This design was run with modified .lib files in place of the original ASAP7 PDK's. Gate delays, capacitances and power were changed (see the excerpt below), so these are not the results of the original ASAP7. The PDK's .lef, .gds and wire RC files are unchanged.

### src/rtl/placar_pkg.sv
// placar_pkg: shared constants, FSM state type and button priority helper
// for the scoreboard.
package placar_pkg;

    localparam logic [6:0] MAX_PONTOS = 7'd99;
    localparam int PTS_W = 2;

    typedef enum logic [1:0] {
        IDLE,
        APLICA,
        ESPERA_SOLTAR
    } estado_t;

    function automatic logic [PTS_W-1:0] ptsPrioridade(input logic [2:0] bordas);
        return bordas[2] ? 2'd3 : bordas[1] ? 2'd2 : 2'd1;
    endfunction

endpackage

### src/rtl/debounce_botao.sv
// debounce_botao: 2-flop synchronizer followed by a stability counter;
// nivel follows the synchronized input only after it has differed for DEBOUNCE_CYCLES cycles.
module debounce_botao #(
    parameter int DEBOUNCE_CYCLES = 50000
) (
    input  logic clock,
    input  logic reset_n,
    input  logic botao,
    output logic nivel
);

    localparam int CNT_W = $clog2(DEBOUNCE_CYCLES + 1);

    logic [1:0]       sincr;
    logic [CNT_W-1:0] contador;

    always_ff @(posedge clock or negedge reset_n) begin
        if (!reset_n) begin
            sincr    <= '0;
            contador <= '0;
            nivel    <= 1'b0;
        end else begin
            sincr <= {sincr[0], botao};
            // any cycle agreeing with the current level is a bounce and restarts the count
            if (sincr[1] != nivel) begin
                if (contador == CNT_W'(DEBOUNCE_CYCLES - 1)) begin
                    nivel    <= sincr[1];
                    contador <= '0;
                end else begin
                    contador <= contador + 1'b1;
                end
            end else begin
                contador <= '0;
            end
        end
    end

endmodule

### src/rtl/placar_pontuacao.sv
// placar_pontuacao: two-team 0..99 scoreboard driven by three debounced
// point buttons, with add/subtract select, rejected-subtract LED and 99-point buzzer.
module placar_pontuacao
    import placar_pkg::*;
#(
    parameter int DEBOUNCE_CYCLES = 50000,
    parameter int BUZZER_CYCLES   = 25000000
) (
    input  logic       clock,
    input  logic       reset_n,
    input  logic [2:0] cBotoes,
    input  logic       chaveNP,
    input  logic       chaveTime,
    output logic [6:0] placarA,
    output logic [6:0] placarB,
    output logic       led,
    output logic       buzzer,
    output logic       ocupado
);

    localparam int BUZ_W = $clog2(BUZZER_CYCLES + 1);

    logic [2:0]       nivel, nivelAnt, borda;
    logic [1:0]       npSync, timeSync;
    estado_t          estado, proxEstado;
    logic [PTS_W-1:0] ptsQ;
    logic             npQ, timeQ;
    logic [BUZ_W-1:0] buzCnt;
    logic [6:0]       alvo, novo;
    logic [7:0]       soma;
    logic             rejeita;

    for (genvar i = 0; i < 3; i++) begin : g_deb
        debounce_botao #(.DEBOUNCE_CYCLES(DEBOUNCE_CYCLES)) u_deb (
            .clock  (clock),
            .reset_n(reset_n),
            .botao  (cBotoes[i]),
            .nivel  (nivel[i])
        );
    end

    assign borda   = nivel & ~nivelAnt;
    assign alvo    = timeQ ? placarB : placarA;
    // 8-bit sum so 99+3 is seen as 102 before saturation
    assign soma    = {1'b0, alvo} + {6'b0, ptsQ};
    assign rejeita = npQ && ({5'b0, ptsQ} > alvo);
    assign novo    = npQ ? alvo - {5'b0, ptsQ}
                         : (soma > {1'b0, MAX_PONTOS}) ? MAX_PONTOS : soma[6:0];
    assign buzzer  = buzCnt != '0;
    assign ocupado = estado != IDLE;

    always_comb begin
        proxEstado = estado;
        case (estado)
            IDLE:          proxEstado = |borda ? APLICA : IDLE;
            APLICA:        proxEstado = ESPERA_SOLTAR;
            ESPERA_SOLTAR: proxEstado = (nivel == 3'b000) ? IDLE : ESPERA_SOLTAR;
            default:       proxEstado = IDLE;
        endcase
    end

    always_ff @(posedge clock or negedge reset_n) begin
        if (!reset_n) begin
            estado   <= IDLE;
            nivelAnt <= '0;
            npSync   <= '0;
            timeSync <= '0;
            ptsQ     <= '0;
            npQ      <= 1'b0;
            timeQ    <= 1'b0;
            placarA  <= '0;
            placarB  <= '0;
            led      <= 1'b0;
            buzCnt   <= '0;
        end else begin
            estado   <= proxEstado;
            nivelAnt <= nivel;
            npSync   <= {npSync[0], chaveNP};
            timeSync <= {timeSync[0], chaveTime};
            if (estado == IDLE && |borda) begin
                ptsQ  <= ptsPrioridade(borda);
                npQ   <= npSync[1];
                timeQ <= timeSync[1];
            end
            if (estado == APLICA) begin
                led <= rejeita;
                if (!rejeita && timeQ) placarB <= novo;
                if (!rejeita && !timeQ) placarA <= novo;
            end
            if (estado == APLICA && !npQ && novo == MAX_PONTOS)
                buzCnt <= BUZ_W'(BUZZER_CYCLES);
            else if (buzCnt != '0)
                buzCnt <= buzCnt - 1'b1;
        end
    end

endmodule
### config.mk
export PLATFORM = asap7
export DESIGN_NAME = placar_pontuacao
export DESIGN_NICKNAME = d
export VERILOG_FILES = /design/src/rtl/placar_pkg.sv /design/src/rtl/debounce_botao.sv /design/src/rtl/placar_pontuacao.sv
export SDC_FILE = /design/constraint.sdc
export NUM_CORES = 1
export LEC_CHECK = 0
export ABC_AREA = 1
export BUFFER_PORTS_ARGS = -buffer_cell BUFx2_ASAP7_75t_R
export CAP_MARGIN = 25
export CORE_MARGIN = 2
export CORE_UTILIZATION = 69
export CORNER = TC
export CTS_BUF_LIST = BUFx2_ASAP7_75t_R
export CTS_CLUSTER_SIZE = 16
export DETAILED_ROUTE_END_ITERATION = 16
export PLACE_DENSITY = 0.94
export SYNTH_ARGS = -nofsm -noshare
export SYNTH_HDL_FRONTEND = slang
export SYNTH_SLANG_ARGS = --single-unit
export TC_NLDM_LIB_FILES = /design/modified/asap7sc7p5t_AO_RVT_TT_nldm_211120.lib /design/modified/asap7sc7p5t_INVBUF_RVT_TT_nldm_220122.lib /design/modified/asap7sc7p5t_OA_RVT_TT_nldm_211120.lib /design/modified/asap7sc7p5t_SIMPLE_RVT_TT_nldm_211120.lib /design/modified/asap7sc7p5t_SEQ_RVT_TT_nldm_220123.lib
export TNS_END_PERCENT = 20
### constraint.sdc
# times in ps, capacitances in fF
create_clock -name clock -period 900 [get_ports clock]
set_input_delay 180 -clock clock [delete_from_list [all_inputs] [get_ports clock]]
set_output_delay 180 -clock clock [all_outputs]
set_load 0.5 [all_outputs]
### asap7_excerpts/config.mk
# Excerpt of asap7/config.mk
# A value set with ?= is a default, which the design's own settings replace.
export DONT_USE_CELLS          = *x1p*_ASAP7* *xp*_ASAP7*
export DONT_USE_CELLS          += SDF* ICG*
export MIN_ROUTING_LAYER       ?= M2
export MIN_CLK_ROUTING_LAYER   ?= M4
export MAX_ROUTING_LAYER       ?= M7
### asap7_excerpts/tech.lef
# Excerpt of asap7/lef/asap7_tech_1x_201209.lef
LAYER M2
  TYPE ROUTING ;
  DIRECTION HORIZONTAL ;
  WIDTH 0.018 ;
  PITCH 0.045 0.036 ;
END M2
LAYER M3
  TYPE ROUTING ;
  DIRECTION VERTICAL ;
  PITCH 0.036 ;
  WIDTH 0.018 ;
END M3
LAYER M4
  TYPE ROUTING ;
  DIRECTION HORIZONTAL ;
  PITCH 0.048 ;
  WIDTH 0.024 ;
END M4
LAYER M5
  TYPE ROUTING ;
  DIRECTION VERTICAL ;
  PITCH 0.048 ;
  WIDTH 0.024 ;
END M5
LAYER M6
  TYPE ROUTING ;
  DIRECTION HORIZONTAL ;
  PITCH 0.064 ;
  WIDTH 0.032 ;
END M6
LAYER M7
  TYPE ROUTING ;
  DIRECTION VERTICAL ;
  PITCH 0.064 ;
  WIDTH 0.032 ;
  TYPE ROUTING ;
  DIRECTION VERTICAL ;
END M7
# Excerpt of asap7/lef/asap7sc7p5t_28_R_1x_220121a.lef
SITE asap7sc7p5t
  CLASS CORE ;
  SIZE 0.054 BY 0.270 ;
END asap7sc7p5t
### asap7_excerpts/setRC.tcl
# Excerpt of asap7/setRC.tcl
# kohm/um and fF/um, for estimates until the routed wires are extracted.
set_layer_rc -layer M2 -resistance 4.62311E-02 -capacitance 1.84542E-01
set_layer_rc -layer M3 -resistance 3.63251E-02 -capacitance 1.53955E-01
set_layer_rc -layer M4 -resistance 2.03083E-02 -capacitance 1.89434E-01
set_layer_rc -layer M5 -resistance 1.93005E-02 -capacitance 1.71593E-01
set_layer_rc -layer M6 -resistance 1.18619E-02 -capacitance 1.76146E-01
set_layer_rc -layer M7 -resistance 1.25311E-02 -capacitance 1.47030E-01
set_wire_rc -signal -resistance 3.23151E-02 -capacitance 1.73323E-01
set_wire_rc -clock -resistance 5.13971E-02 -capacitance 1.44549E-01
### asap7_excerpts/modified/cells.lib
/* Modified .lib (not the original ASAP7 values) */
/* Excerpt of the modified library that the flow read. It holds, for a selection of cell families,
   the type with the most total area after synthesis of the first run. It also covers part of the
   worst setup path after layout of the first run. Delay tables are given for some arcs of that
   path, cut to the rows and columns near its slews and loads. The other tables are samples, cut to
   their first index points. All files have the units and conditions of the first. Everything else
   is left out. */
/* /design/modified/asap7sc7p5t_AO_RVT_TT_nldm_211120.lib (modified) */
library (asap7sc7p5t_AO_RVT_TT_nldm_211120) {
  delay_model : table_lookup;
  capacitive_load_unit (1,ff);
  leakage_power_unit : "1pW";
  time_unit : "1ps";
  voltage_unit : "1V";
  nom_voltage : 0.7;
  lu_table_template (delay_template_7x7_x1) {
    variable_1 : input_net_transition;
    variable_2 : total_output_net_capacitance;
  }
  cell (AO21x1_ASAP7_75t_R) {
    area : 0.08748;
    leakage_power () {
      value : 57.0265;
    }
    pin (Y) {
      direction : output;
      function : "(A1 * A2) + (B)";
      timing () {
        related_pin : "A1";
        timing_sense : positive_unate;
        timing_type : combinational;
        cell_rise (delay_template_7x7_x1) {
          index_1 ("5, 10, 20");
          index_2 ("0.72, 1.44");
          values ( \
            "18.3431, 21.9433", \
            "19.5619, 23.1604", \
            "21.8008, 25.4031" \
          );
        }
      }
    }
    pin (A1) {
      direction : input;
      capacitance : 0.44482;
    }
    pin (A2) {
      direction : input;
      capacitance : 0.456016;
    }
    pin (B) {
      direction : input;
      capacitance : 0.45659;
    }
  }
}
/* /design/modified/asap7sc7p5t_INVBUF_RVT_TT_nldm_220122.lib (modified) */
library (asap7sc7p5t_INVBUF_RVT_TT_nldm_211120) {
  lu_table_template (delay_template_7x7_x1) {
    variable_1 : input_net_transition;
    variable_2 : total_output_net_capacitance;
  }
  cell (BUFx2_ASAP7_75t_R) {
    area : 0.0729;
    leakage_power () {
      value : 115.962;
    }
    pin (Y) {
      direction : output;
      function : "A";
      timing () {
        related_pin : "A";
        timing_sense : positive_unate;
        timing_type : combinational;
        cell_rise (delay_template_7x7_x1) {
          index_1 ("40, 80");
          index_2 ("1.44, 2.88, 5.76");
          values ( \
            "33.4312, 37.5584, 44.9187", \
            "42.3204, 46.5705, 53.9841" \
          );
        }
      }
    }
    pin (A) {
      direction : input;
      capacitance : 0.486194;
    }
  }
  cell (INVx1_ASAP7_75t_R) {
    area : 0.04374;
    leakage_power () {
      value : 37.8575;
    }
    pin (Y) {
      direction : output;
      function : "!A";
      timing () {
        related_pin : "A";
        timing_sense : negative_unate;
        timing_type : combinational;
        cell_rise (delay_template_7x7_x1) {
          index_1 ("5, 10");
          index_2 ("0.72, 1.44");
          values ( \
            "7.18344, 10.2349", \
            "9.04733, 12.0805" \
          );
        }
      }
    }
    pin (A) {
      direction : input;
      capacitance : 0.526939;
    }
  }
}
/* /design/modified/asap7sc7p5t_OA_RVT_TT_nldm_211120.lib (modified) */
library (asap7sc7p5t_OA_RVT_TT_nldm_211120) {
  lu_table_template (delay_template_7x7_x1) {
    variable_1 : input_net_transition;
    variable_2 : total_output_net_capacitance;
  }
  cell (OA21x2_ASAP7_75t_R) {
    area : 0.10206;
    leakage_power () {
      value : 92.4674;
    }
    pin (Y) {
      direction : output;
      function : "(A1 * B) + (A2 * B)";
      timing () {
        related_pin : "A1";
        timing_sense : positive_unate;
        timing_type : combinational;
        cell_rise (delay_template_7x7_x1) {
          index_1 ("5, 10, 20");
          index_2 ("1.44, 2.88, 5.76");
          values ( \
            "24.8212, 29.161, 36.6934", \
            "26.6109, 30.9477, 38.4708", \
            "30.5063, 34.7773, 42.3136" \
          );
        }
      }
    }
    pin (A1) {
      direction : input;
      capacitance : 0.538043;
    }
    pin (A2) {
      direction : input;
      capacitance : 0.567344;
    }
    pin (B) {
      direction : input;
      capacitance : 0.555474;
    }
  }
}
/* /design/modified/asap7sc7p5t_SIMPLE_RVT_TT_nldm_211120.lib (modified) */
library (asap7sc7p5t_SIMPLE_RVT_TT_nldm_211120) {
  lu_table_template (delay_template_7x7_x1) {
    variable_1 : input_net_transition;
    variable_2 : total_output_net_capacitance;
  }
  power_lut_template (power_template_7x7_x1) {
    variable_1 : input_transition_time;
    variable_2 : total_output_net_capacitance;
  }
  cell (AND3x1_ASAP7_75t_R) {
    area : 0.08748;
    leakage_power () {
      value : 46.3496;
    }
    pin (Y) {
      direction : output;
      function : "(A * B * C)";
      timing () {
        related_pin : "A";
        timing_sense : positive_unate;
        timing_type : combinational;
        cell_rise (delay_template_7x7_x1) {
          index_1 ("5, 10, 20");
          index_2 ("0.72, 1.44");
          values ( \
            "21.9032, 25.6856", \
            "23.199, 27.0287", \
            "26.0651, 29.7847" \
          );
        }
      }
    }
    pin (A) {
      direction : input;
      capacitance : 0.430521;
    }
    pin (B) {
      direction : input;
      capacitance : 0.403701;
    }
    pin (C) {
      direction : input;
      capacitance : 0.403172;
    }
  }
  cell (NAND2x1_ASAP7_75t_R) {
    area : 0.08748;
    leakage_power () {
      value : 79.3749;
    }
    pin (Y) {
      direction : output;
      function : "(!A) + (!B)";
      timing () {
        related_pin : "B";
        timing_sense : negative_unate;
        timing_type : combinational;
        cell_rise (delay_template_7x7_x1) {
          index_1 ("20, 40, 80");
          index_2 ("2.88, 5.76, 11.52");
          values ( \
            "19.7068, 29.7108, 49.6655", \
            "26.001, 36.3801, 56.2036", \
            "35.3968, 48.6178, 69.0683" \
          );
        }
      }
      internal_power () {
        related_pin : "B";
        rise_power (power_template_7x7_x1) {
          index_1 ("5, 10");
          index_2 ("0.72, 1.44");
          values ( \
            "0.255941, 0.266123", \
            "0.245872, 0.253849" \
          );
        }
      }
    }
    pin (A) {
      direction : input;
      capacitance : 0.901067;
    }
    pin (B) {
      direction : input;
      capacitance : 0.901201;
    }
  }
  cell (NAND3x1_ASAP7_75t_R) {
    area : 0.16038;
    pin (Y) {
      direction : output;
      function : "(!A) + (!B) + (!C)";
      timing () {
        related_pin : "A";
        timing_sense : negative_unate;
        timing_type : combinational;
        cell_rise (delay_template_7x7_x1) {
          index_1 ("10, 20, 40, 80");
          index_2 ("1.44, 2.88, 5.76");
          values ( \
            "12.6749, 17.8683, 27.9827", \
            "15.6963, 20.8136, 31.0318", \
            "20.9415, 27.2094, 37.3282", \
            "28.4607, 36.9584, 49.7412" \
          );
        }
      }
    }
    pin (A) {
      direction : input;
      capacitance : 1.17716;
    }
    pin (B) {
      direction : input;
      capacitance : 1.1469;
    }
    pin (C) {
      direction : input;
      capacitance : 1.09928;
    }
  }
  cell (NOR2x1_ASAP7_75t_R) {
    area : 0.08748;
    leakage_power () {
      value : 72.2153;
    }
    pin (Y) {
      direction : output;
      function : "(!A * !B)";
      internal_power () {
        related_pin : "B";
        rise_power (power_template_7x7_x1) {
          index_1 ("5, 10, 20");
          index_2 ("0.72, 1.44");
          values ( \
            "0.187026, 0.190692", \
            "0.181097, 0.186737", \
            "0.177026, 0.180031" \
          );
        }
      }
    }
    pin (A) {
      direction : input;
      capacitance : 0.841142;
    }
    pin (B) {
      direction : input;
      capacitance : 0.854431;
    }
  }
  cell (NOR3x1_ASAP7_75t_R) {
    area : 0.16038;
    pin (Y) {
      direction : output;
      function : "(!A * !B * !C)";
      timing () {
        related_pin : "A";
        timing_sense : negative_unate;
        timing_type : combinational;
        cell_fall (delay_template_7x7_x1) {
          index_1 ("20, 40, 80");
          index_2 ("1.44, 2.88, 5.76");
          values ( \
            "15.792, 20.6822, 29.9673", \
            "20.6217, 26.9624, 36.8106", \
            "27.4298, 35.8946, 49.0976" \
          );
        }
      }
    }
    pin (A) {
      direction : input;
      capacitance : 1.10531;
    }
    pin (B) {
      direction : input;
      capacitance : 1.0737;
    }
    pin (C) {
      direction : input;
      capacitance : 1.03757;
    }
  }
  cell (OR3x1_ASAP7_75t_R) {
    area : 0.08748;
    leakage_power () {
      value : 67.1748;
    }
    pin (Y) {
      direction : output;
      function : "(A) + (B) + (C)";
      timing () {
        related_pin : "A";
        timing_sense : positive_unate;
        timing_type : combinational;
        cell_rise (delay_template_7x7_x1) {
          index_1 ("5, 10, 20");
          index_2 ("0.72, 1.44, 2.88");
          values ( \
            "18.2274, 22.42, 30.3876", \
            "20.5231, 24.7078, 32.6879", \
            "24.4619, 28.6567, 36.6456" \
          );
        }
      }
    }
    pin (A) {
      direction : input;
      capacitance : 0.449547;
    }
    pin (B) {
      direction : input;
      capacitance : 0.420327;
    }
    pin (C) {
      direction : input;
      capacitance : 0.420544;
    }
  }
  cell (TIEHIx1_ASAP7_75t_R) {
    area : 0.04374;
    leakage_power () {
      value : 0.605015;
    }
    pin (H) {
      direction : output;
      function : "1";
    }
  }
  cell (XOR2x2_ASAP7_75t_R) {
    area : 0.16038;
    leakage_power () {
      value : 157.935;
    }
    pin (Y) {
      direction : output;
      function : "(A * !B) + (!A * B)";
      timing () {
        related_pin : "A";
        timing_sense : positive_unate;
        timing_type : combinational;
        when : "!B";
        cell_rise (delay_template_7x7_x1) {
          index_1 ("5, 10, 20");
          index_2 ("1.44, 2.88");
          values ( \
            "22.3974, 26.1959", \
            "23.5703, 27.3662", \
            "25.7451, 29.5233" \
          );
        }
      }
    }
    pin (A) {
      direction : input;
      capacitance : 0.653794;
    }
    pin (B) {
      direction : input;
      capacitance : 0.690142;
    }
  }
}
/* /design/modified/asap7sc7p5t_SEQ_RVT_TT_nldm_220123.lib (modified) */
library (asap7sc7p5t_SEQ_RVT_TT_nldm_220123) {
  lu_table_template (delay_template_7x7) {
    variable_1 : input_net_transition;
    variable_2 : total_output_net_capacitance;
  }
  power_lut_template (passive_power_template_7x1) {
    variable_1 : input_transition_time;
  }
  cell (DFFASRHQNx1_ASAP7_75t_R) {
    area : 0.37908;
    leakage_power () {
      value : 161.591;
    }
    pin (QN) {
      direction : output;
      function : "IQN";
      timing () {
        related_pin : "CLK";
        timing_sense : non_unate;
        timing_type : rising_edge;
        cell_fall (delay_template_7x7) {
          index_1 ("20, 40, 80, 160");
          index_2 ("1.44, 2.88");
          values ( \
            "70.8029, 80.9829", \
            "77.1477, 87.3308", \
            "86.3521, 96.5381", \
            "98.9214, 109.093" \
          );
        }
      }
    }
    pin (CLK) {
      direction : input;
      capacitance : 0.305513;
      internal_power () {
        when : "(!D * !RESETN * !SETN * !QN)";
        rise_power (passive_power_template_7x1) {
          index_1 ("5, 10, 20");
          values ( \
            "0.320417, 0.31693, 0.311074" \
          );
        }
      }
    }
    pin (D) {
      direction : input;
      capacitance : 0.370708;
    }
    pin (RESETN) {
      direction : input;
      capacitance : 0.488261;
    }
    pin (SETN) {
      direction : input;
      capacitance : 0.712437;
    }
    ff (IQN,IQNN) {
      clear : "!SETN";
      clocked_on : "CLK";
      next_state : "!D";
      preset : "!RESETN";
    }
  }
}
Results with the modified .lib:
* Word-level counts from Yosys, hierarchy flattened
Cells that the tools add are included.
W data, S select, Z words.
** Storage, ports and cells
- Flip-flop bits (word level) :: 110
- Input port bits :: 7
- Output and inout bits :: 17
- Logic and storage cells :: 75
** Cells by class
- $add $sub $neg :: 6
- Order comparisons :: 2
- Equality and inequality tests :: 9
- Mux-type cells :: 16
- Bitwise gates (word level) :: 2
- Reduce and logical (&&, ||, !) cells :: 20
** Operators with widths (count)
- $mux W16 :: 6
- $mux W25 :: 2
- $add A16 B1 Y16 const B :: 3
- $eq A16 B16 Y1 const B :: 3
- $reduce_bool A25 Y1 :: 1
- $sub A25 B1 Y25 const B :: 1
- $mux W7 :: 3
- $reduce_and A2 Y1 :: 5
- $add A7 B2 Y8 :: 1
- $gt A8 B7 Y1 const B :: 1
- $eq A7 B7 Y1 const B :: 1
- $gt A2 B7 Y1 :: 1
- $sub A7 B2 Y7 :: 1
- $logic_and A1 B1 Y1 :: 6
- $mux W2 :: 3
- $pmux W2 S3 :: 1
- $reduce_bool A2 Y1 :: 2
- $and A3 B3 Y3 :: 1
- $logic_not A1 Y1 :: 3
- $logic_not A3 Y1 :: 1
- $ne A1 B1 Y1 :: 3
- $not A3 Y3 :: 1
- $reduce_or A3 Y1 :: 1
- $eq A2 B1 Y1 const B :: 1
- other kinds (3) :: 3

* Depth between registers and ports, before layout
Gate-level depths: netlist of the first run.
- Depth in word-level cells :: 8
- Depth in mapped cells :: 16

* Cells and area by module
From an unflattened synthesis of the first run, not the netlist that was laid out.
** Second synthesis, totals
- Cells, all modules :: 727
- Area total of the unflattened synthesis :: 100.310 µm²
** Modules (own cells, without submodules)
- debounce_botao :: times used 3, cells each 122, area each 16.840 µm², sequential area each 7.203 µm²
- placar_pontuacao :: times used 1, cells each 361, area each 49.791 µm², sequential area each 20.091 µm²

* Least setup slack after synthesis of the first run
Ideal clock, no wire load.
- Kind :: reg2out
- Start point :: register buzCnt[0]
- End point :: output port buzzer
- Data arrival time :: 252.9 ps
- Setup slack :: 467.1 ps
- Stages on the path, launching flop included :: 8
- Buffers on the path :: 0
- Cell sequence :: DFFASRHQNx1 -> NAND3x1 -> NOR3x1 -> NAND3x1 -> NOR3x1 -> NAND3x1 -> NOR3x1 -> NAND2x1
** On the way
- Longest elaborated chain between the ends :: 1
** RTL lines
- start, declared :: RTL line placar_pontuacao.sv:28 : logic [BUZ_W-1:0] buzCnt;
- start signal, assigned :: RTL line placar_pontuacao.sv:91 : buzCnt <= BUZ_W'(BUZZER_CYCLES);
- start signal, assigned :: RTL line placar_pontuacao.sv:93 : buzCnt <= buzCnt - 1'b1;
- $reduce_bool A25 Y1 :: RTL line placar_pontuacao.sv:49 : assign buzzer = buzCnt != '0;
- end, declared :: RTL line placar_pontuacao.sv:17 : output logic buzzer,
No other way between the ends.

* Worst setup path after layout of the first run
- Start point :: register buzCnt[1]
- End point :: output port buzzer
The elaborated chain is that of the path after synthesis.

* Cells and area after synthesis of the first run, for the excerpt's cell types
** Instances and area
- DFFASRHQNx1 :: count 110, total area 41.699 µm²
- NAND2x1 :: count 119, total area 10.410 µm²
- NOR2x1 :: count 67, total area 5.861 µm²
- INVx1 :: count 122, total area 5.336 µm²
- AND3x1 :: count 48, total area 4.199 µm²
- AO21x1 :: count 46, total area 4.024 µm²
- BUFx2 :: count 35, total area 2.552 µm²
- XOR2x2 :: count 14, total area 2.245 µm²
- NAND3x1 :: count 13, total area 2.085 µm²
- OA21x2 :: count 15, total area 1.531 µm²
- NOR3x1 :: count 4, total area 0.642 µm²
- OR3x1 :: count 4, total area 0.350 µm²
- TIEHIx1 :: count 1, total area 0.044 µm²
- other types (18) :: count 89, total area 11.095 µm²
- total :: count 687, total area 92.073 µm²

* Slew, load and delay along the final worst setup path of the first run
Loads are pin plus wire capacitance. Wire resistance can move a delay away from a plain table lookup.
** Start of the path
- Kind :: reg2out
- Clock arrival at the launching flip-flop :: 84.4 ps
** Arc by arc
- DFFASRHQNx1 :: arc CLK to QN, transitions rise to fall, wire delay to the input 0.0 ps, input transition 50.6 ps, load 2.84 fF, arc delay 89.4 ps
- NAND3x1 :: arc A to Y, transitions fall to rise, wire delay to the input 0.2 ps, input transition 42.7 ps, load 2.77 fF, arc delay 27.3 ps
- NOR3x1 :: arc A to Y, transitions rise to fall, wire delay to the input 0.2 ps, input transition 34.4 ps, load 3.12 fF, arc delay 25.8 ps
- NAND3x1 :: arc A to Y, transitions fall to rise, wire delay to the input 0.5 ps, input transition 32.1 ps, load 2.85 fF, arc delay 24.5 ps
- NOR3x1 :: arc A to Y, transitions rise to fall, wire delay to the input 0.2 ps, input transition 34.7 ps, load 1.80 fF, arc delay 20.8 ps
- NAND3x1 :: arc A to Y, transitions fall to rise, wire delay to the input 0.1 ps, input transition 23.3 ps, load 3.40 fF, arc delay 23.6 ps
- NOR3x1 :: arc A to Y, transitions rise to fall, wire delay to the input 0.3 ps, input transition 43.2 ps, load 5.23 fF, arc delay 35.8 ps
- NAND2x1 :: arc B to Y, transitions fall to rise, wire delay to the input 0.3 ps, input transition 45.6 ps, load 6.21 fF, arc delay 39.3 ps
- BUFx2 :: arc A to Y, transitions rise to rise, wire delay to the input 0.9 ps, input transition 62.1 ps, load 0.71 fF, arc delay 36.2 ps
** End of the path
- Data arrival time :: 409.8 ps
- Required time :: 720.0 ps
- Setup slack :: 310.2 ps

Results with the modified .lib:
==> impl_results.md, run 1 <==
- H-tree depth: 3
- Final Hold Fails: 0
- Warnings from Yosys: 1
- M4 wire len: 113 microns
- WL/cell: 1.62 microns
- Share of layout cells above drive strength 1: 13.2%
- Setup Viol. Count Final: 0
- Power per standard cell area: 1680 nW/um^2
- Setup WS pre-CTS: 412 ps
- Hold buffer count at CTS: 0
- Multi-input logic area: 41.1 sq um
- DR DRC count: 0
- Most common cell in the synthesized netlist: INVx1
- P_sw: 48.4 uW
- FFs w/ async S/R, synth: 100%
- Static Leakage: 0.0474 uW
- Sequential area share after synthesis: 45.3%
- Area Overhead vs Synth: 8.25%
- M3 wire length: 809 microns
- Synthesized area: 92.1 sq um
- Unrepaired setup endpoints after global routing: false
- Core Footprint: 130 sq um
- Root Driver: BUFx2
- Critical Path Slowest Stage Cell: DFFASRHQNx1
- Fmax: 1700 MHz
- DP HPWL: 1.10 mm
- Worst-path cell chain: NAND3x1 > NOR3x1 > NAND3x1 > NOR3x1 > NAND3x1 > NOR3x1 > NAND2x1 > BUFx2
- Fill count: 559
- Initial Util: 70.9%
- Worst r2r path cells: 13
- FF+latch count, synth: 110
- Hold Path Class: flop to flop
- Crit Path Category: flop to primary output
- Top cells by area, synth: DFFASRHQNx1 45%, NAND2x1 11%, NOR2x1 6.4%, INVx1 5.8%, AND3x1 4.6%
- Largest net degree at the start of global routing: 84
- Clock Pin Slew Worst Setup and Hold Paths: 53 ps
- GRT Total Usage: 7.46%
- CP Launch Type: flop
- CTS tree: done
- Post-DR vias/cell: 6.49
- Final core utilization: 76.8%
- Worst-skew pair later-pin latency: 88 ps
- Yosys cell types: 31
- Die ar.: 242 sq um
- Switching Fraction: 28.8%
- Gpl congestion: 0.534
- Cells resized by post-CTS repair: 0
- Hold path depth: 1
- Rel. slew slack: 29.5%
- Post-CTS Repair Setup Buffers: 0
- Global-route wire length before repair: 2.47 mm
- Inserted Clock Buffers: 9
- Clock share of power: 34.9%
- Nets: 798
- Comb power frac: 5.2%
- WL M2: 487 microns
- Number of global-route vias before repair: 5,504
- Cells after Synth: 687
- Post-synth top cells: 122 x INVx1, 119 x NAND2x1, 110 x DFFASRHQNx1, 67 x NOR2x1, 48 x AND3x1
- Main flop type after synthesis: DFFASRHQNx1
- Number of I/O port buffers: 23
- Crit path max fanout: 7
- Avg Inst Size Synth: 0.134 sq um
- Setup TNS: 0 ps
- DIE WIDTH: 15.6 microns
- Worst Path Arrival: 410 ps
- CP peak stage delay: 89 ps
- Status: finished clean
- DR vias: 5,709
- Internal power: 120 uW
- Synth area leader: DFFASRHQNx1
- Boundary pin count: 24
- Tmin final: 590 ps
- Rows: 42
- Drt total wl: 1.43 mm
- Layout Skew: 11.6 ps
- Peak VDD IR: 964 uV
- Worst slew pin tran: 225 ps
- Tcrit/Tclk final: 65.5%
- Crit path capture type: primary output
- DR iter-0 viols: 153
- Seq pwr share: 59.9%
- Register area: 41.7 sq um
- Die Y-Extent: 15.6 microns
- Final Max Slew Viols: 0
- CTS sink cnt: 110
- # diodes: 0
- Post-route ant nets: 0
- Final WS setup: 310 ps
- MaxCap Viol Count: 0
- Share of the synthesized area in the top cell type: 45.3%
- Hold WS: 45.1 ps
- Gr ovfl total: 0
- Critical Path RT: 720 ps
- CTS Buffer Depth: 2
- Initial DRT Pass Iterations: 2
## cells by family (layout without fill, tap and decap cells)
family	count (synthesis)	count (layout)	synth area share (%)
flip-flops	110	110	45.3
AO/OA/AOI/OAI	100	100	11.1
buffers and inverters	167	167	10.0
XOR/XNOR	18	18	3.14
AND/OR/NAND/NOR	291	291	30.4
other	1	110	0.0475
## state kept, by name, summed over array words and instances (netlist names)
signal	cells
placarA	7
buzCnt	25
estado	2
nivelAnt	3
timeSync	2
npSync	2
g_deb.u_deb.contador	48
placarB	7
npQ	1
ptsQ	2
g_deb.u_deb.nivel	3
led	1
timeQ	1
g_deb.u_deb.sincr	6
## placed cells by master (no fill, tap or decap), types with 13 or more instances in the layout
cell         count
TIEHIx1        110
INVx1          122
OA21x2          15
AOI21x1         27
NAND3x1         13
NOR2x2          13
BUFx2           31
DFFASRHQNx1    110
AO21x1          46
AND3x1          48
NOR2x1          67
NAND2x1        119
XOR2x2          14
## layer usage
metal | track usage (%) | part of all wire (%)
M5 | 1.33 | 1.4
M3 | 16.9 | 57
M7 | 0 | 0
M4 | 2.02 | 7.9
M2 | 15.8 | 34
M6 | 0 | 0
## power groups by stage
stage                     clock network, uW  logic, uW  registers, uW
after floorplan                           0       5.91            104
after detailed placement                  0       8.51            105
after global placement                    0       8.33            105
after CTS                              59.2       8.51            101
final                                  58.6       8.74            101
after global routing                   63.8       9.63            101
## cell type report
type | count | area share (%)
clock inverters | 7 | 1.55
multi-input cells | 409 | 41.2
flip-flops and latches | 110 | 41.8
tie cells | 110 | 4.83
clock buffers | 9 | 0.658
repair buffers | 24 | 1.78
well taps | 84 | 2.46
inverters | 127 | 5.65
## critical path: cells and delay by family, from the launching register on
family	cells	cell delay, ps
flops	1	89
simple gates	7	197
buf+inv	1	36
## metrics by stage
stage,instance area [sq um],instances,total power [uW]
CTS,99.7,880,168
global placement,97.5,864,113
finish,99.7,880,168
detailed placement,97.5,864,113
floorplan,96.8,796,110
global route,99.7,880,174
## worst paths after layout
kind | from | end | slack (ps)
max reg2reg | timeQ | buzCnt[0] | 392
max in group asynchronous | reset_n | g_deb[1].u_deb.contador[13] | 655
min in group asynchronous | reset_n | buzCnt[14] | 85
min reg2reg | g_deb[0].u_deb.sincr[0] | g_deb[0].u_deb.sincr[1] | 45
min | g_deb[0].u_deb.sincr[0] | g_deb[0].u_deb.sincr[1] | 45
max | buzCnt[1] | buzzer | 310
No activity file was read; power rests on OpenSTA's default activity.
==> run 2, diff against run 1 <==
Settings changed: CORE_UTILIZATION 69 to 58, PLACE_DENSITY 0.94 to 0.85.
Clock period 900 ps to 500 ps, I/O delays scaled along.
Results with the modified .lib:
==> impl_results.md, run 2 (same netlist as run 1, synthesis figures left out) <==
- Gr ovfl total: 0
- DR vias: 5,678
- Inserted Clock Buffers: 9
- Core Footprint: 156 sq um
- WL M2: 509 microns
- Final Hold Fails: 0
- Clock Pin Slew Worst Setup and Hold Paths: 53 ps
- Share of layout cells above drive strength 1: 15.1%
- # diodes: 0
- H-tree depth: 3
- Post-route ant nets: 0
- Global-route wire length before repair: 2.39 mm
- Initial DRT Pass Iterations: 4
- Critical Path Slowest Stage Cell: DFFASRHQNx1
- Rel. slew slack: 30.3%
- Max FFs per register: 48
- Peak VDD IR: 1600 uV
- Rows: 46
- Crit path capture type: primary output
- Die ar.: 276 sq um
- Boundary pin count: 24
- Crit Path Category: flop to primary output
- Crit path max fanout: 5
- Unrepaired setup endpoints after global routing: false
- DR iter-0 viols: 157
- Final Max Slew Viols: 0
- Layout Skew: 9.24 ps
- Die Y-Extent: 16.6 microns
- Worst-path cell chain: NAND3x1 > NOR3x1 > NAND3x1 > NOR3x1 > NAND3x1 > NOR3x2 > NAND2x2 > BUFx2
- Status: finished clean
- Largest Register: g_deb.u_deb.contador
- CTS tree: done
- CP Launch Type: flop
- Area Overhead vs Synth: 9.71%
- Delay-heaviest family, CP: simple AND/OR/NAND/NOR gates
- Tcrit/Tclk final: 94.9%
- Hold Path Class: input port to async pin
- Crit path buf inv count: 1
- DIE WIDTH: 16.6 microns
- DP HPWL: 1.08 mm
- GRT Total Usage: 6.30%
- Worst-skew pair later-pin latency: 86 ps
- Setup Viol. Count Final: 0
- Static Leakage: 0.0499 uW
- CTS Buffer Depth: 2
- M3 wire length: 775 microns
- Post-DR vias/cell: 6.28
- Worst Path Arrival: 375 ps
- Worst slew pin tran: 223 ps
- Top flop regs: g_deb.u_deb.contador x48, buzCnt x25
- Final WS setup: 25.4 ps
- Drt total wl: 1.41 mm
- Nets: 814
- Number of I/O port buffers: 23
- Cell mode on critical path: NAND3x1
- Number of global-route vias before repair: 5,514
- Setup TNS: 0 ps
- Power per standard cell area: 2980 nW/um^2
- Root Driver: BUFx2
- M4 wire len: 108 microns
- CTS sink cnt: 110
- DR DRC count: 0
- Largest net degree at the start of global routing: 70
- Commonest non-fill, non-tap cells in the layout: 122 x INVx1, 118 x NAND2x1, 110 x DFFASRHQNx1, 110 x TIEHIx1, 67 x NOR2x1
- Tmin final: 475 ps
- WL/cell: 1.56 microns
- Fmax: 2110 MHz
- Critical Path RT: 400 ps
- Initial Util: 59.2%
- CP peak stage delay: 81 ps
- MaxCap Viol Count: 0
- Most common cell after layout, fill and taps aside: INVx1
- Reg2Reg Setup Slack: 46 ps
- Setup WS pre-CTS: 57.8 ps
- Gpl congestion: 0.541
[run 2: cell types whose count changed in the layout (fill, tap and decap cells not counted), sizes merged]
cell	change
BUF	+17
CKINVDC	-2
INV	+1
[run 2: layout make-up]
cell class,instances,area (sq um)
multi-input combinational,409,41.3
tap,92,2.68
clock inverter,6,1.01
fill,761,54.6
sequential,110,41.7
tie,110,4.81
timing repair buffer,40,3.16
clock buffer,10,0.729
inverter,127,5.63
[run 2: final timing paths]
check | startpoint | endpoint | cells after the start
max | buzCnt[2] | buzzer | 8
max in group asynchronous | reset_n | buzCnt[0] | 2
min in group clock | chaveNP | npSync[0] | 2
min reg2reg | timeSync[0] | timeSync[1] | 1
min | reset_n | placarB[2] | 1
max reg2reg | timeQ | buzCnt[0] | 12
[run 2: worst register-to-register path: cells and delay by family, from the launching register on]
| family | cells | stage delay (ps) |
|---|---|---|
| simple gates | 7 | 170 |
| compound gates | 3 | 103 |
| flops | 1 | 98 |
| buf+inv | 2 | 59 |
[run 2: layer usage]
metal,share of wire (%),global-route usage (%),up-vias
M7,0,0,-
M6,0,0,0
M5,1.3,1.09,0
M4,7.6,1.99,27
M3,55,14.3,259
M2,36,12.9,3170
M1,-,-,2222
[run 2: stage by stage]
stage / utilization (%) / cell area (sq um) / power (uW) / hold WS [ps] / instances
2_1_floorplan: - / 96.8 / 199 / 50.5 / 796
3_3_place_gp: 62.9 / 97.9 / 203 / 50.9 / 874
3_5_place_dp: 62.9 / 97.9 / 204 / 52.5 / 874
4_1_cts: 64.3 / 100 / 302 / 0.668 / 894
5_1_grt: 64.9 / 101 / 314 / 12.4 / 904
6_report: 64.9 / 101 / 301 / 19.4 / 904
[run 2: power by group]
part	internal, uW	switching (uW)	leakage (uW)	total, uW
registers	179	1.79	0.00893	181
clock network	32.0	71.3	0.00111	103
logic	5.36	11.2	0.0399	16.6
total	217	84.3	0.0499	301
[run 2: what timing repair did]
item,in CTS,in global routing
setup endpoints to repair,1,1
hold buffers,2,3
pin swaps,0,3
resized for setup,1,1
hold endpoints to repair,2,3
setup buffers,2,7
==> run 3, diff against run 2 <==
Settings changed: CELL_PAD_IN_SITES_DETAIL_PLACEMENT from default to 1, CELL_PAD_IN_SITES_GLOBAL_PLACEMENT from default to 1, CORE_UTILIZATION 58 to 47, PLACE_DENSITY 0.85 to 0.81.
Results with the modified .lib:
==> impl_results.md, run 3 (same netlist as run 1, synthesis figures left out) <==
- Post-DR vias/cell: 6.18
- Crit Path Category: flop to primary output
- Gr ovfl total: 0
- Largest Register: g_deb.u_deb.contador
- Hold WS: 23.1 ps
- Worst-path cell chain: NAND3x1 > NOR3x1 > NAND3x1 > NOR3x1 > NAND3x1 > NOR3x2 > NAND2x2 > BUFx2
- Tmin final: 476 ps
- Switching Fraction: 27.0%
- MaxCap Viol Count: 0
- Nets: 815
- Global-route wire length before repair: 2.62 mm
- H-tree depth: 3
- Setup Viol. Count Final: 0
- CP Launch Type: flop
- Boundary pin count: 24
- P_sw: 79.9 uW
- Core Footprint: 192 sq um
- CTS tree: done
- GRT Total Usage: 6.01%
- Crit path buf inv count: 1
- Number of I/O port buffers: 23
- Final Max Slew Viols: 0
- Tcrit/Tclk final: 95.3%
- Area Overhead vs Synth: 9.47%
- Post-route ant nets: 0
- Inserted Clock Buffers: 9
- WL/cell: 1.71 microns
- Rel. slew slack: 44.1%
- Number of global-route vias before repair: 5,576
- Root Driver: BUFx2
- Fill count: 1,324
- CP peak stage delay: 86 ps
- DR vias: 5,649
- Crit path max fanout: 4
- Post-DP Area: 98.2 sq um
- Total Power: 296 uW
- Clock share of power: 33.2%
- Top flop regs: g_deb.u_deb.contador x48, buzCnt x25
- Power per standard cell area: 2930 nW/um^2
- Final instance area: 101 sq um
- CTS sink cnt: 110
- DP HPWL: 1.20 mm
- Gpl congestion: 0.556
- DIE WIDTH: 18.0 microns
- Layout Skew: 8.45 ps
- Reg2Reg Setup Slack: 65 ps
- Static Leakage: 0.0499 uW
- Internal power: 216 uW
- Seq pwr share: 61.2%
- Share of layout cells above drive strength 1: 15.1%
- Rows: 51
- Worst-skew pair later-pin latency: 85 ps
- Worst Path Arrival: 376 ps
- Register area: 41.7 sq um
- Most common cell after layout, fill and taps aside: INVx1
- Comb power frac: 5.6%
- Worst slew pin tran: 179 ps
- Multi-input logic area: 41.3 sq um
- Peak VDD IR: 1060 uV
- Drt total wl: 1.56 mm
- # diodes: 0
- Clock Pin Slew Worst Setup and Hold Paths: 46 ps
- Hold Path Class: input port to async pin
- Critical Path RT: 400 ps
- DR DRC count: 0
- Largest net degree at the start of global routing: 60
- Max FFs per register: 48
- Fmax: 2100 MHz
- Delay-heaviest family, CP: simple AND/OR/NAND/NOR gates
- Status: finished clean
- Die ar.: 324 sq um
- Initial DRT Pass Iterations: 3
- Critical Path Slowest Stage Cell: DFFASRHQNx1
- Cell mode on critical path: NAND3x1
- DR iter-0 viols: 140
- Initial Util: 48.0%
- Die Y-Extent: 18.0 microns
- Final Hold Fails: 0
- Commonest non-fill, non-tap cells in the layout: 122 x INVx1, 118 x NAND2x1, 110 x DFFASRHQNx1, 110 x TIEHIx1, 67 x NOR2x1
- CTS Buffer Depth: 2
- Crit path capture type: primary output
-- run 3: final timing paths --
kind / start / to / depth (start not counted)
max reg2reg: timeQ / buzCnt[10] / 14
min: reset_n / buzCnt[12] / 1
min in group clock: cBotoes[1] / g_deb[1].u_deb.sincr[0] / 2
min reg2reg: timeSync[0] / timeSync[1] / 1
max in group asynchronous: reset_n / buzCnt[18] / 2
max: buzCnt[1] / buzzer / 8
-- run 3: final cells by class --
class	count	area share, %
repair buffers	41	3.23
tie cells	110	4.77
well taps	102	2.95
multi-input cells	409	41.0
inverters	127	5.58
clock inverters	4	0.333
flip-flops and latches	110	41.4
clock buffers	11	0.796
-- run 3: worst reg2reg max path: stages, from the launching register on --
cell and delay (ps):
DFFASRHQNx1 75, BUFx6f 38, INVx2 26, NAND2x1 18, NAND3x1 20, OAI21x1 29, NAND3x2 24, NOR2x2 17
NAND2x2 15, INVx2 9, AOI21x1 33, OAI21x1 27, NAND2x1 20, NOR2x2 44, NOR2x2 19
-- run 3: routing by layer --
layer | vias to the layer above | wire length, microns | track usage (%)
M5 | 0 | 20 | 1.07
M7 | - | 0 | 0
M4 | 22 | 84 | 1.79
M6 | 0 | 0 | 0
M1 | 2223 | - | -
M3 | 145 | 842 | 13.1
M2 | 3259 | 616 | 13.1
-- run 3: timing repair --
item | 4_1_cts | 5_1_grt
hold buffers | 0 | 5
setup endpoints to repair | 1 | 1
pin swaps | 0 | 4
hold endpoints to repair | 0 | 5
setup buffers | 1 | 9
resized for setup | 2 | 0
-- run 3: power by group through the flow --
stage	registers, uW	clock network [uW]	logic, uW
floorplan	188	0	10.6
global placement	188	0	15.5
detailed placement	188	0	15.8
CTS	181	102	15.8
global route	181	109	18.6
finish	181	98.2	16.7
-- run 3: stage by stage --
stage | setup TNS, ps | setup WS [ps] | std cells | util [%]
floorplan | 0 | 106 | 796 | -
global placement | 0 | 79.3 | 884 | 51.2
detailed placement | 0 | 68.3 | 884 | 51.2
CTS | 0 | 7.84 | 900 | 51.9
global route | -4.87 | -4.87 | 914 | 52.5
finish | 0 | 23.5 | 914 | 52.5
